`config.mk`:
```
export PLATFORM = ihp-sg13g2
export DESIGN_NAME = clk_gate_ctrl
export DESIGN_NICKNAME = d
export VERILOG_FILES = /design/src/rtl/clk_gate_ctrl.sv
export SDC_FILE = /design/constraint.sdc
export NUM_CORES = 1
export LEC_CHECK = 0
export BUFFER_PORTS_ARGS = -buffer_cell sg13g2_buf_2
export CORE_AREA = 20 20 85 88
export DETAILED_ROUTE_END_ITERATION = 10
export DIE_AREA = 0 0 105 108
export HOLD_SLACK_MARGIN = 0.08
export PLACE_DENSITY = 0.67
export SLEW_MARGIN = 30
export SYNTH_ARGS = -nofsm -noshare
export SYNTH_HDL_FRONTEND = slang
export SYNTH_SLANG_ARGS = --single-unit
```
`constraint.sdc`:
```
create_clock -name clk -period 1.6 [get_ports clk]
set_input_delay 0.08 -clock clk [delete_from_list [all_inputs] [get_ports clk]]
set_output_delay 0.08 -clock clk [all_outputs]
set_load 0.05 [all_outputs]
```
`src/rtl/clk_gate_ctrl.sv`:
```
`default_nettype none
// ============================================================================
// Module   : clk_gate_ctrl
// Brief    : Idle-detect controller producing the enable for a downstream
//            clock-gating cell. Gates the clock after IDLE_CYCLES idle edges,
//            re-opens it on activity or software disable, and raises rdy
//            WAKE_LAT edges after the clock is re-enabled.
// Options  : CG_STATS_EN - adds the saturating gated_cnt statistics output.
// Revision : 1.0 - initial release
// ============================================================================
module clk_gate_ctrl #(
  parameter int IDLE_CYCLES = 16,
  parameter int WAKE_LAT    = 2,
  parameter int CNT_W       = 8,
  parameter int STAT_W      = 16
) (
  input  logic              clk,
  input  logic              rst,
  input  logic              act,
  input  logic              sw_dis,
  output logic              en,
  output logic              rdy
`ifdef CG_STATS_EN
  ,
  output logic [STAT_W-1:0] gated_cnt
`endif
);

  typedef enum logic [1:0] {
    RUN   = 2'd0,
    GATED = 2'd1,
    WAKE  = 2'd2
  } state_t;

  // Terminal counts; both counters restart at zero on state entry so they
  // never exceed these values and cannot wrap.
  localparam logic [CNT_W-1:0] IDLE_LAST = CNT_W'(IDLE_CYCLES - 1);
  localparam logic [CNT_W-1:0] WAKE_LAST = CNT_W'(WAKE_LAT - 1);

  // Reject configurations the counters cannot represent.
  if ((IDLE_CYCLES < 1) || (WAKE_LAT < 1) || (STAT_W < 1) ||
      ((2 ** CNT_W) <= IDLE_CYCLES) || ((2 ** CNT_W) <= WAKE_LAT)) begin : g_param_check
    $error("clk_gate_ctrl: illegal parameter combination");
  end

  state_t           state;
  logic [CNT_W-1:0] idle_cnt;
  logic [CNT_W-1:0] wake_cnt;

  // Control FSM: state, counters and the registered en/rdy outputs. en comes
  // straight from a flop so the gating cell never sees a combinational glitch.
  always_ff @(posedge clk or posedge rst) begin
    if (rst) begin
      state    <= WAKE;
      idle_cnt <= '0;
      wake_cnt <= '0;
      en       <= 1'b1;
      rdy      <= 1'b0;
    end else begin
      case (state)
        RUN: begin
          if (act || sw_dis) begin
            idle_cnt <= '0;
          end else if (idle_cnt == IDLE_LAST) begin
            state    <= GATED;
            idle_cnt <= '0;
            en       <= 1'b0;
            rdy      <= 1'b0;
          end else begin
            idle_cnt <= idle_cnt + 1'b1;
          end
        end
        GATED: begin
          if (act || sw_dis) begin
            state    <= WAKE;
            wake_cnt <= '0;
            en       <= 1'b1;
            rdy      <= 1'b0;
          end
        end
        WAKE: begin
          // act and sw_dis are deliberately ignored: a wake always completes.
          if (wake_cnt == WAKE_LAST) begin
            state    <= RUN;
            wake_cnt <= '0;
            idle_cnt <= '0;
            rdy      <= 1'b1;
          end else begin
            wake_cnt <= wake_cnt + 1'b1;
          end
          en <= 1'b1;
        end
        default: begin
          state    <= WAKE;
          idle_cnt <= '0;
          wake_cnt <= '0;
          en       <= 1'b1;
          rdy      <= 1'b0;
        end
      endcase
    end
  end

`ifdef CG_STATS_EN
  // Saturating count of edges spent with the clock gated; cleared only by rst.
  always_ff @(posedge clk or posedge rst) begin
    if (rst) begin
      gated_cnt <= '0;
    end else if ((state == GATED) && (gated_cnt != {STAT_W{1'b1}})) begin
      gated_cnt <= gated_cnt + 1'b1;
    end
  end
`endif

endmodule
`default_nettype wire

```
==> flow_summary.yaml, run 1 <==
status:
  outcome: "finished clean"
clock_network:
  cts_buffer_depth: 2
  cts_tree: "done"
  cts_hold_buf: 0
  clockRootBuffer: "buf_2"
  cts.sinks: 20
  clk_latency_ps: 200
  numCtsBuffers: 5
  ctsHtreeMaxLevel: 2
  cts_resized: 0
  clk_pin_slew_ps: 60
  post-cts-setup-buffers: 0
route:
  drtIter0Drc: 37
  wl_per_cell_um: 23.6
  wl_um: 3300
  vias_per_cell: 6.98
  drc: 0
  firstDrtPassIters: 4
  drtAntennaViolNets: 0
  dr_total_vias: 977
synthesis:
  synth_cells: 128
  synthSimpleGateAreaFrac_pct: 23.9
  synth-seq-cells: 20
  yosys_warnings: 1
  synth.avg_cell_area_um2: 15.8
  synth_fp_nets: 132
  synth_xor_xnor_area_share_pct: 1.44
  synth_comb_area_leader: "simple AND/OR/NAND/NOR gates"
  synth_compound_area_share_pct: 17.8
  syn_area_um2: 2020
  synth.area.mux_share_pct: 2.70
  synth.yosys.seq_area_share_pct: 48.6
  ys_types: 27
layout:
  nets: 146
  antennaDiodeCount: 0
  layout-drive-gt1-share_pct: 10.0
  areaGrowthSynthToFinish_pct: 4.77
  instances_no_fill: 140
grt:
  grt_max_degree: 9
  grt_pass1_wl_um: 5460
  overflow: 0
  grtUsageTotal_pct: 4.34
  antenna_found_initial: 0
  grt_pass1_vias: 928
sta:
  hold_viol_final: 0
  clock.fmax_ghz: 0.921
  fin_setup_tns_ps: 0
  finClkSkew_ps: 8.48
  tightestPinTransition_ps: 226
  period_share_pct: 67.8
  drv_fanout: 0
  rsz0062_at_grt: "false"
  relSlewSlack_pct: 91.0
  drv_slew: 0
  period_needed_ps: 1090
  setup_viol: 0
flow_run:
  max_cap_violations: 0
place:
  dp.cells: 135
  dp_hpwl_um: 2430
  finalWeightedCongestion: 0.464
  port_buffers: 5
setup_path:
  crit_family: "buffers and inverters"
  arrival_ps: 1150
  crit_chain: "buf_1, inv_2, a21oi_2, buf_1, a22oi_1, o21ai_1"
  crit_slowest_cell: "dfrbpq_1"
  path_max_fanout: 8
  crit_type: "reg2reg"
  end_kind: "register"
  cpPeakStageDelay_ps: 220
  cp_common_cell: "buf_1"
  start_kind: "register"
  required_ps: 1660
  rr_startpoint: "state[1]"
  worst-path-buf-inv: 3
  critPathLaunch: "state[1]"
floorplanning:
  coreArea_um2: 4160
  n_tap_cell: 0
  io_pins: 6
  row_count: 17
  dieArea_um2: 11300
  die_y_um: 108
  dieWidth_um: 105
  start_util_pct: 48.5
power_and_ir_drop:
  power.density_nw_per_um2: 412
  power_leakage_nw: 134
  peakVddDrop_uv: 3720
worst_hold_path:
  hold_start: "sw_dis"
  hp-class: "in2reg"
==> Yosys cell counts (all sizes together) <==
| library cell | count | share of area (%) |
|---|---|---|
| nand3 | 7 | 3.1 |
| and4 | 2 | 1.4 |
| nand2 | 8 | 2.9 |
| o21ai | 18 | 8.1 |
| mux2 | 3 | 2.7 |
| or2 | 2 | 0.90 |
| buf | 5 | 2.2 |
| nand2b | 2 | 0.90 |
| a221oi | 2 | 1.4 |
| or4 | 2 | 1.4 |
| inv | 12 | 3.3 |
| a21o | 4 | 2.5 |
| nand4 | 8 | 4.3 |
| dfrbpq | 20 | 49 |
| nor2 | 8 | 3.1 |
| nor4 | 5 | 2.7 |
| nor3 | 2 | 0.90 |
| a21oi | 8 | 4.1 |
| and2 | 4 | 1.8 |
| a22oi | 3 | 1.6 |
| xnor2 | 2 | 1.4 |
| nor2b | 1 | 0.45 |
==> power breakdown <==
part           switching [W]  internal (W)
Combinational      0.0000189     0.0000134
Sequential        0.00000980      0.000660
Clock               0.000105     0.0000622
Total               0.000134      0.000736
==> metal layers <==
layer,routed length (µm),vias to the layer above,GRT usage [%]
Metal1,-,502,-
Metal2,1660,451,11.2
Metal3,1520,24,6.64
Metal4,109,0,0
Metal5,0,-,0
==> worst register-to-register path: stages, from the launching register on <==
cell,delay (ps)
dfrbpq_1,220
buf_1,180
inv_2,110
a21oi_2,80
buf_1,180
a22oi_1,120
o21ai_1,50
==> cells by family after synthesis <==
group,count (synthesis)
buf+inv,17
mux,3
xor+xnor,2
flops,20
simple gates,51
compound gates,35
==> cell usage in the layout, fill, tap and decap left out <==
cell type	n
nand4_1	8
buf_2	10
nand2b_1	2
nor2_2	1
and4_1	2
a221oi_1	2
or2_1	2
mux2_1	3
nor3_1	2
xnor2_1	2
a22oi_1	3
inv_1	11
nor4_1	5
nand3_1	7
nor2_1	7
nand2_1	8
or4_1	2
buf_1	7
dfrbpq_1	20
nor2b_1	1
a21o_1	4
o21ai_1	18
a21oi_2	2
a21oi_1	6
and2_1	4
inv_2	1
==> state kept, by name, indices dropped and copies added, names as in the netlist <==
signal / cells
state: 2
en: 1
rdy: 1
wake_cnt: 8
idle_cnt: 8
==> path summary, 6_finish.rpt <==
kind	endpoint	slack, ps	cells after the start
setup / recovery	wake_cnt[7]	510	6
hold / removal	en	110	4
setup reg to reg	wake_cnt[7]	510	6
hold reg to reg	en	300	2
max in group asynchronous	wake_cnt[7]	1100	3
min in group asynchronous	rdy	200	2
==> metrics by stage <==
stage	utilization, %	power, W	cell area [µm²]	hold WS [ps]	worst slack (ps)
after floorplan	-	0.000701	2020	276	644
after global placement	49.7	0.000711	2070	291	565
after detailed placement	49.7	0.000713	2070	291	521
after global routing	50.8	0.000894	2110	94.0	391
final	50.8	0.000870	2110	108	515
after CTS	50.8	0.000873	2110	105	514
==> area by class of cell <==
cell class / count / area, µm²
fill: 247 / 2050
sequential: 20 / 980
multi-input combinational: 91 / 925
timing repair buffer: 12 / 96.2
inverter: 12 / 67.1
clock buffer: 5 / 45.4
Power figures use the tool's default switching activity.
==> run 2, diff against run 1 <==
--- a/config.mk
+++ b/config.mk
@@ -5,12 +5,13 @@
 export SDC_FILE = /design/constraint.sdc
 export NUM_CORES = 1
 export LEC_CHECK = 0
+export ABC_AREA = 1
 export BUFFER_PORTS_ARGS = -buffer_cell sg13g2_buf_2
-export CORE_AREA = 20 20 85 88
+export CORE_AREA = 20 20 84 87
 export DETAILED_ROUTE_END_ITERATION = 10
-export DIE_AREA = 0 0 105 108
+export DIE_AREA = 0 0 104 107
 export HOLD_SLACK_MARGIN = 0.08
-export PLACE_DENSITY = 0.67
+export PLACE_DENSITY = 0.7
 export SLEW_MARGIN = 30
 export SYNTH_ARGS = -nofsm -noshare
 export SYNTH_HDL_FRONTEND = slang
==> constraint.sdc (replaced) <==
create_clock -name clk -period 0.9 [get_ports clk]
set_input_delay 0.045 -clock clk [delete_from_list [all_inputs] [get_ports clk]]
set_output_delay 0.045 -clock clk [all_outputs]
set_load 0.05 [all_outputs]
==> flow_summary.yaml, run 2 <==
status:
  outcome: "finished clean"
route:
  wl_per_cell_um: 18.2
  drtAntennaViolNets: 0
  drtIter0Drc: 63
  drc: 0
  vias_per_cell: 5.67
  firstDrtPassIters: 4
  wl_um: 3250
  dr_total_vias: 1010
place:
  dp_hpwl_um: 2340
  place_area_um2: 2130
  port_buffers: 5
  pre_cts_slack_ps: 3.30
  finalWeightedCongestion: 0.470
sta:
  period_needed_ps: 891
  clock.fmax_ghz: 1.12
  relSlewSlack_pct: 92.6
  drv_slew: 0
  setup_viol: 0
  finClkSkew_ps: 3.68
  tightestPinTransition_ps: 186
  hold_viol_final: 0
  period_share_pct: 99.0
  drv_fanout: 0
  fin_ws_ps: 9.22
  rsz0062_at_grt: "true"
grt:
  grt_pass1_vias: 947
  grtUsageTotal_pct: 4.29
  grt_use_metal4_pct: 0
  grt_max_degree: 9
  grt_pass1_wl_um: 5090
  overflow: 0
  antenna_found_initial: 0
  top_usage_layer: "Metal2"
  use_metal3_pct: 6.40
  grt_util_metal2_pct: 11.6
synthesis:
  yosys_warnings: 1
  synth_fp_nets: 144
  synth_top_area_cell: "dfrbpq_1"
  synth.avg_cell_area_um2: 13.9
  synth-seq-cells: 20
  synthTopCellsByCount: "nand2_1 (28), dfrbpq_1 (20), inv_1 (20)"
  syn_area_um2: 1950
  synth_cells: 140
  yosysMostFrequentCell: "nand2_1"
  ys.flop_type: "dfrbpq_1"
  synth_top_area_share_pct: 50.3
  ys_types: 17
  synth.yosys.seq_area_share_pct: 50.3
  synth_area_leaders: "dfrbpq_1 (50%), nand2_1 (10%), nand3_1 (6.1%), inv_1 (5.6%), o21ai_1 (5.6%)"
setup_path:
  cp_common_cell: "nor2_2"
  crit_type: "reg2reg"
  cp_num_cells: 8
  path_max_fanout: 4
  worst-path-buf-inv: 2
  r2r_cells: 8
  start_kind: "register"
  crit_slowest_cell: "dfrbpq_2"
  arrival_ps: 970
  required_ps: 980
  crit_family: "simple AND/OR/NAND/NOR gates"
  end_kind: "register"
  crit_chain: "inv_2, nor2_2, nand2_2, nor2_2, nor2_2, nor2b_2, buf_1, o21ai_1"
  cpPeakStageDelay_ps: 210
clock_network:
  clk_pin_slew_ps: 60
  clk_latency_ps: 190
  numCtsBuffers: 5
  cts.sinks: 20
  ctsHtreeMaxLevel: 2
  cts_tree: "done"
  cts_buffer_depth: 2
  clockRootBuffer: "buf_2"
layout:
  nets: 184
  postLayoutCellArea_um2: 2350
  mostFrequentLayoutCells: "nand2_1 (24), buf_1 (23), inv_1 (14)"
  layout_commonest_cell: "nand2_1"
  fill_cells: 234
  layout-drive-gt1-share_pct: 30.3
  largest_registers: "idle_cnt (8), wake_cnt (8), state (2)"
  areaGrowthSynthToFinish_pct: 20.7
  regArea_um2: 996
  fin_util_pct: 57.3
  antennaDiodeCount: 0
  multi_input_comb_area_um2: 853
power_and_ir_drop:
  power_w: 0.00285
  power_leakage_nw: 120
  peakVddDrop_uv: 6560
  power.density_nw_per_um2: 1210
worst_hold_path:
  hold_path_depth: 6
  hp-class: "in2reg"
floorplanning:
  coreArea_um2: 4100
  dieArea_um2: 11100
  dieWidth_um: 104
  n_tap_cell: 0
  die_y_um: 107
  start_util_pct: 47.5
  row_count: 17
  io_pins: 6
flow_run:
  max_cap_violations: 0
[run 2: final timing paths]
path | startpoint | endpoint | slack [ps]
max in group asynchronous | rst | idle_cnt[7] | 510
max reg2reg | wake_cnt[0] | idle_cnt[6] | 9
min | sw_dis | idle_cnt[7] | 190
max | wake_cnt[0] | idle_cnt[6] | 9
min in group asynchronous | rst | idle_cnt[0] | 200
min reg2reg | wake_cnt[7] | wake_cnt[7] | 290
[run 2: cell families after synthesis]
kind of cell	after synthesis	share of synthesized area (%)
buf+inv	25	7.54
simple gates	72	31.1
compound gates	22	10.3
flops	20	50.3
xor+xnor	1	0.745
[run 2: final cells by class]
type	count	share of cell area [%]
timing repair buffer	34	13.1
sequential	20	42.4
multi-input combinational	95	36.3
inverter	24	6.33
clock buffer	5	1.93
[run 2: what timing repair did]
action,CTS,global route
pin swaps,1,10
hold buffers,1,0
setup endpoints to repair,3,17
setup buffers,1,10
endpoints found under the hold margin,1,0
resized for setup,2,24
[run 2: through the flow]
stage               instances  TNS (ps)  hold WS (ps)
global placement          161         0           271
global route              178      -535           194
detailed placement        161         0           272
CTS                       168         0           184
floorplan                 140         0           181
finish                    178         0           188
[run 2: worst register-to-register path: stages, from the launching register on]
cell	delay, ps
dfrbpq_2	210
inv_2	30
nor2_2	50
nand2_2	50
nor2_2	80
nor2_2	60
nor2b_2	120
buf_1	120
o21ai_1	70
[run 2: power breakdown]
group | internal, W | switching [W] | total, W
combinational | 0.000384 | 0.000517 | 0.000901
clock | 0.000111 | 0.000186 | 0.000297
sequential | 0.00154 | 0.000106 | 0.00165
[run 2: routing by layer]
metal   routed length (µm)  vias up
Metal4                 183        2
Metal2                1710      436
Metal3                1340       35
Metal5                   9        -
Metal1                   -      537
==> run 3, diff against run 2 <==
--- a/config.mk
+++ b/config.mk
@@ -7,11 +7,14 @@
 export LEC_CHECK = 0
 export ABC_AREA = 1
 export BUFFER_PORTS_ARGS = -buffer_cell sg13g2_buf_2
-export CORE_AREA = 20 20 84 87
+export CELL_PAD_IN_SITES_DETAIL_PLACEMENT = 1
+export CELL_PAD_IN_SITES_GLOBAL_PLACEMENT = 1
+export CORE_AREA = 20 20 90 93
+export CTS_CLUSTER_DIAMETER = 40
 export DETAILED_ROUTE_END_ITERATION = 10
-export DIE_AREA = 0 0 104 107
+export DIE_AREA = 0 0 110 113
 export HOLD_SLACK_MARGIN = 0.08
-export PLACE_DENSITY = 0.7
+export PLACE_DENSITY_LB_ADDON = 0.1
 export SLEW_MARGIN = 30
 export SYNTH_ARGS = -nofsm -noshare
 export SYNTH_HDL_FRONTEND = slang
==> flow_summary.yaml, run 3 (same netlist as run 2, synthesis figures left out) <==
status:
  outcome: "finished clean"
setup_path:
  end_kind: "register"
  start_kind: "register"
  ff2ff_setup_slack_ps: 20
  crit_chain: "nand3_1, nor2_2, inv_2, nor2_2, nand3_1, nand2b_1, nor2_1"
  crit_family: "simple AND/OR/NAND/NOR gates"
  crit_slowest_cell: "dfrbpq_2"
  crit_type: "reg2reg"
  cpPeakStageDelay_ps: 200
  required_ps: 980
  worst-path-buf-inv: 1
  arrival_ps: 960
  path_max_fanout: 3
sta:
  setup_viol: 0
  finClkSkew_ps: 4.75
  hold_viol_final: 0
  relSlewSlack_pct: 91.5
  tightestPinTransition_ps: 212
  period_share_pct: 97.9
  clock.fmax_ghz: 1.14
  drv_fanout: 0
  rsz0062_at_grt: "true"
  holdWs_ps: 187
  period_needed_ps: 881
  drv_slew: 0
route:
  wl_metal3_um: 1610
  drtAntennaViolNets: 0
  wl_um: 3620
  metal4_length_um: 121
  vias_per_cell: 5.46
  wl_per_cell_um: 19.8
  drc: 0
  drt-metal2-wl_um: 1890
  firstDrtPassIters: 4
  drtIter0Drc: 20
  dr_total_vias: 1000
power_and_ir_drop:
  power.share.sequential_pct: 55.7
  clockPowerShare_pct: 13.8
  power_w: 0.00297
  power_leakage_nw: 136
  power_switching_w: 0.000824
  power.density_nw_per_um2: 1220
  p_int_w: 0.00214
  netSwitchingFraction_pct: 27.8
  peakVddDrop_uv: 7230
  p_comb_share_pct: 30.5
clock_network:
  clockRootBuffer: "buf_4"
  cts.sinks: 20
  cts_buffer_depth: 2
  clk_latency_ps: 190
  numCtsBuffers: 5
  clk_pin_slew_ps: 40
  cts_tree: "done"
  ctsHtreeMaxLevel: 2
layout:
  areaGrowthSynthToFinish_pct: 24.7
  nets: 189
  layout_commonest_cell: "buf_1"
  largest_registers: "idle_cnt (8), wake_cnt (8), state (2)"
  multi_input_comb_area_um2: 876
  regArea_um2: 996
  antennaDiodeCount: 0
  mostFrequentLayoutCells: "buf_1 (25), inv_1 (18), nand2_1 (17)"
  fill_cells: 349
  layout-drive-gt1-share_pct: 32.8
floorplanning:
  row_count: 18
  die_y_um: 113
  coreArea_um2: 4740
  start_util_pct: 41.1
  io_pins: 6
  dieWidth_um: 110
  dieArea_um2: 12400
  n_tap_cell: 0
grt:
  grt_max_degree: 9
  antenna_found_initial: 0
  grt_pass1_wl_um: 5900
  grt_pass1_vias: 1043
  grtUsageTotal_pct: 4.34
  overflow: 0
place:
  finalWeightedCongestion: 0.462
  port_buffers: 5
  dp_hpwl_um: 2590
worst_hold_path:
  hp-class: "in2reg"
flow_run:
  max_cap_violations: 0
-- run 3: changes by cell type in the layout (fill, tap and decap cells not counted), sizes merged --
cell,previous run,this run
buf,38,43
-- run 3: final timing paths --
kind	to	cells past startpoint	startpoint
setup / recovery	wake_cnt[5]	7	wake_cnt[1]
hold / removal	idle_cnt[2]	6	sw_dis
setup reg to reg	wake_cnt[5]	7	wake_cnt[1]
hold reg to reg	wake_cnt[7]	1	wake_cnt[7]
max in group asynchronous	wake_cnt[0]	3	rst
min in group asynchronous	wake_cnt[5]	2	rst
-- run 3: worst min-delay path: cells and delay by family --
family	cells	cell delay [ps]
AND/OR/NAND/NOR	3	150
buffers and inverters	2	110
AO/OA/AOI/OAI	1	40
-- run 3: power groups by stage --
| stage | logic (W) | registers [W] | clock network [W] |
|---|---|---|---|
| after floorplan | 0.000463 | 0.00166 | 0 |
| after global placement | 0.000742 | 0.00162 | 0 |
| after detailed placement | 0.000770 | 0.00163 | 0 |
| after CTS | 0.000811 | 0.00162 | 0.000428 |
| after global routing | 0.00102 | 0.00167 | 0.000454 |
| final | 0.000903 | 0.00165 | 0.000410 |
-- run 3: layout make-up --
type,count,share of cell area [%]
timing repair buffer,39,13.8
clock buffer,5,2.99
sequential,20,41.0
multi-input combinational,95,36.1
inverter,24,6.12
-- run 3: per-layer routing --
metal,vias to the layer above,track usage (%),share of wire [%]
Metal5,-,0,0
Metal1,545,-,-
Metal3,18,7.01,44
Metal4,0,0,3.3
Metal2,437,10.9,52
-- run 3: through the flow --
stage	util [%]	area, µm²	setup WS (ps)	TNS [ps]	std cells
6_report	51.3	2430	19.3	0	183
5_1_grt	51.3	2430	-64.5	-429	183
4_1_cts	47.7	2260	-8.37	-8.37	171
3_5_place_dp	45.2	2140	-11.9	-11.9	162
3_3_place_gp	45.2	2140	24.6	0	162
2_1_floorplan	-	1950	74.1	0	140
-- run 3: what timing repair did --
item	CTS	global route
setup buffers	3	13
hold buffers	1	0
gates resized for setup	3	29
setup endpoints to repair	6	16
hold endpoints to repair	1	0
pin swaps	4	11
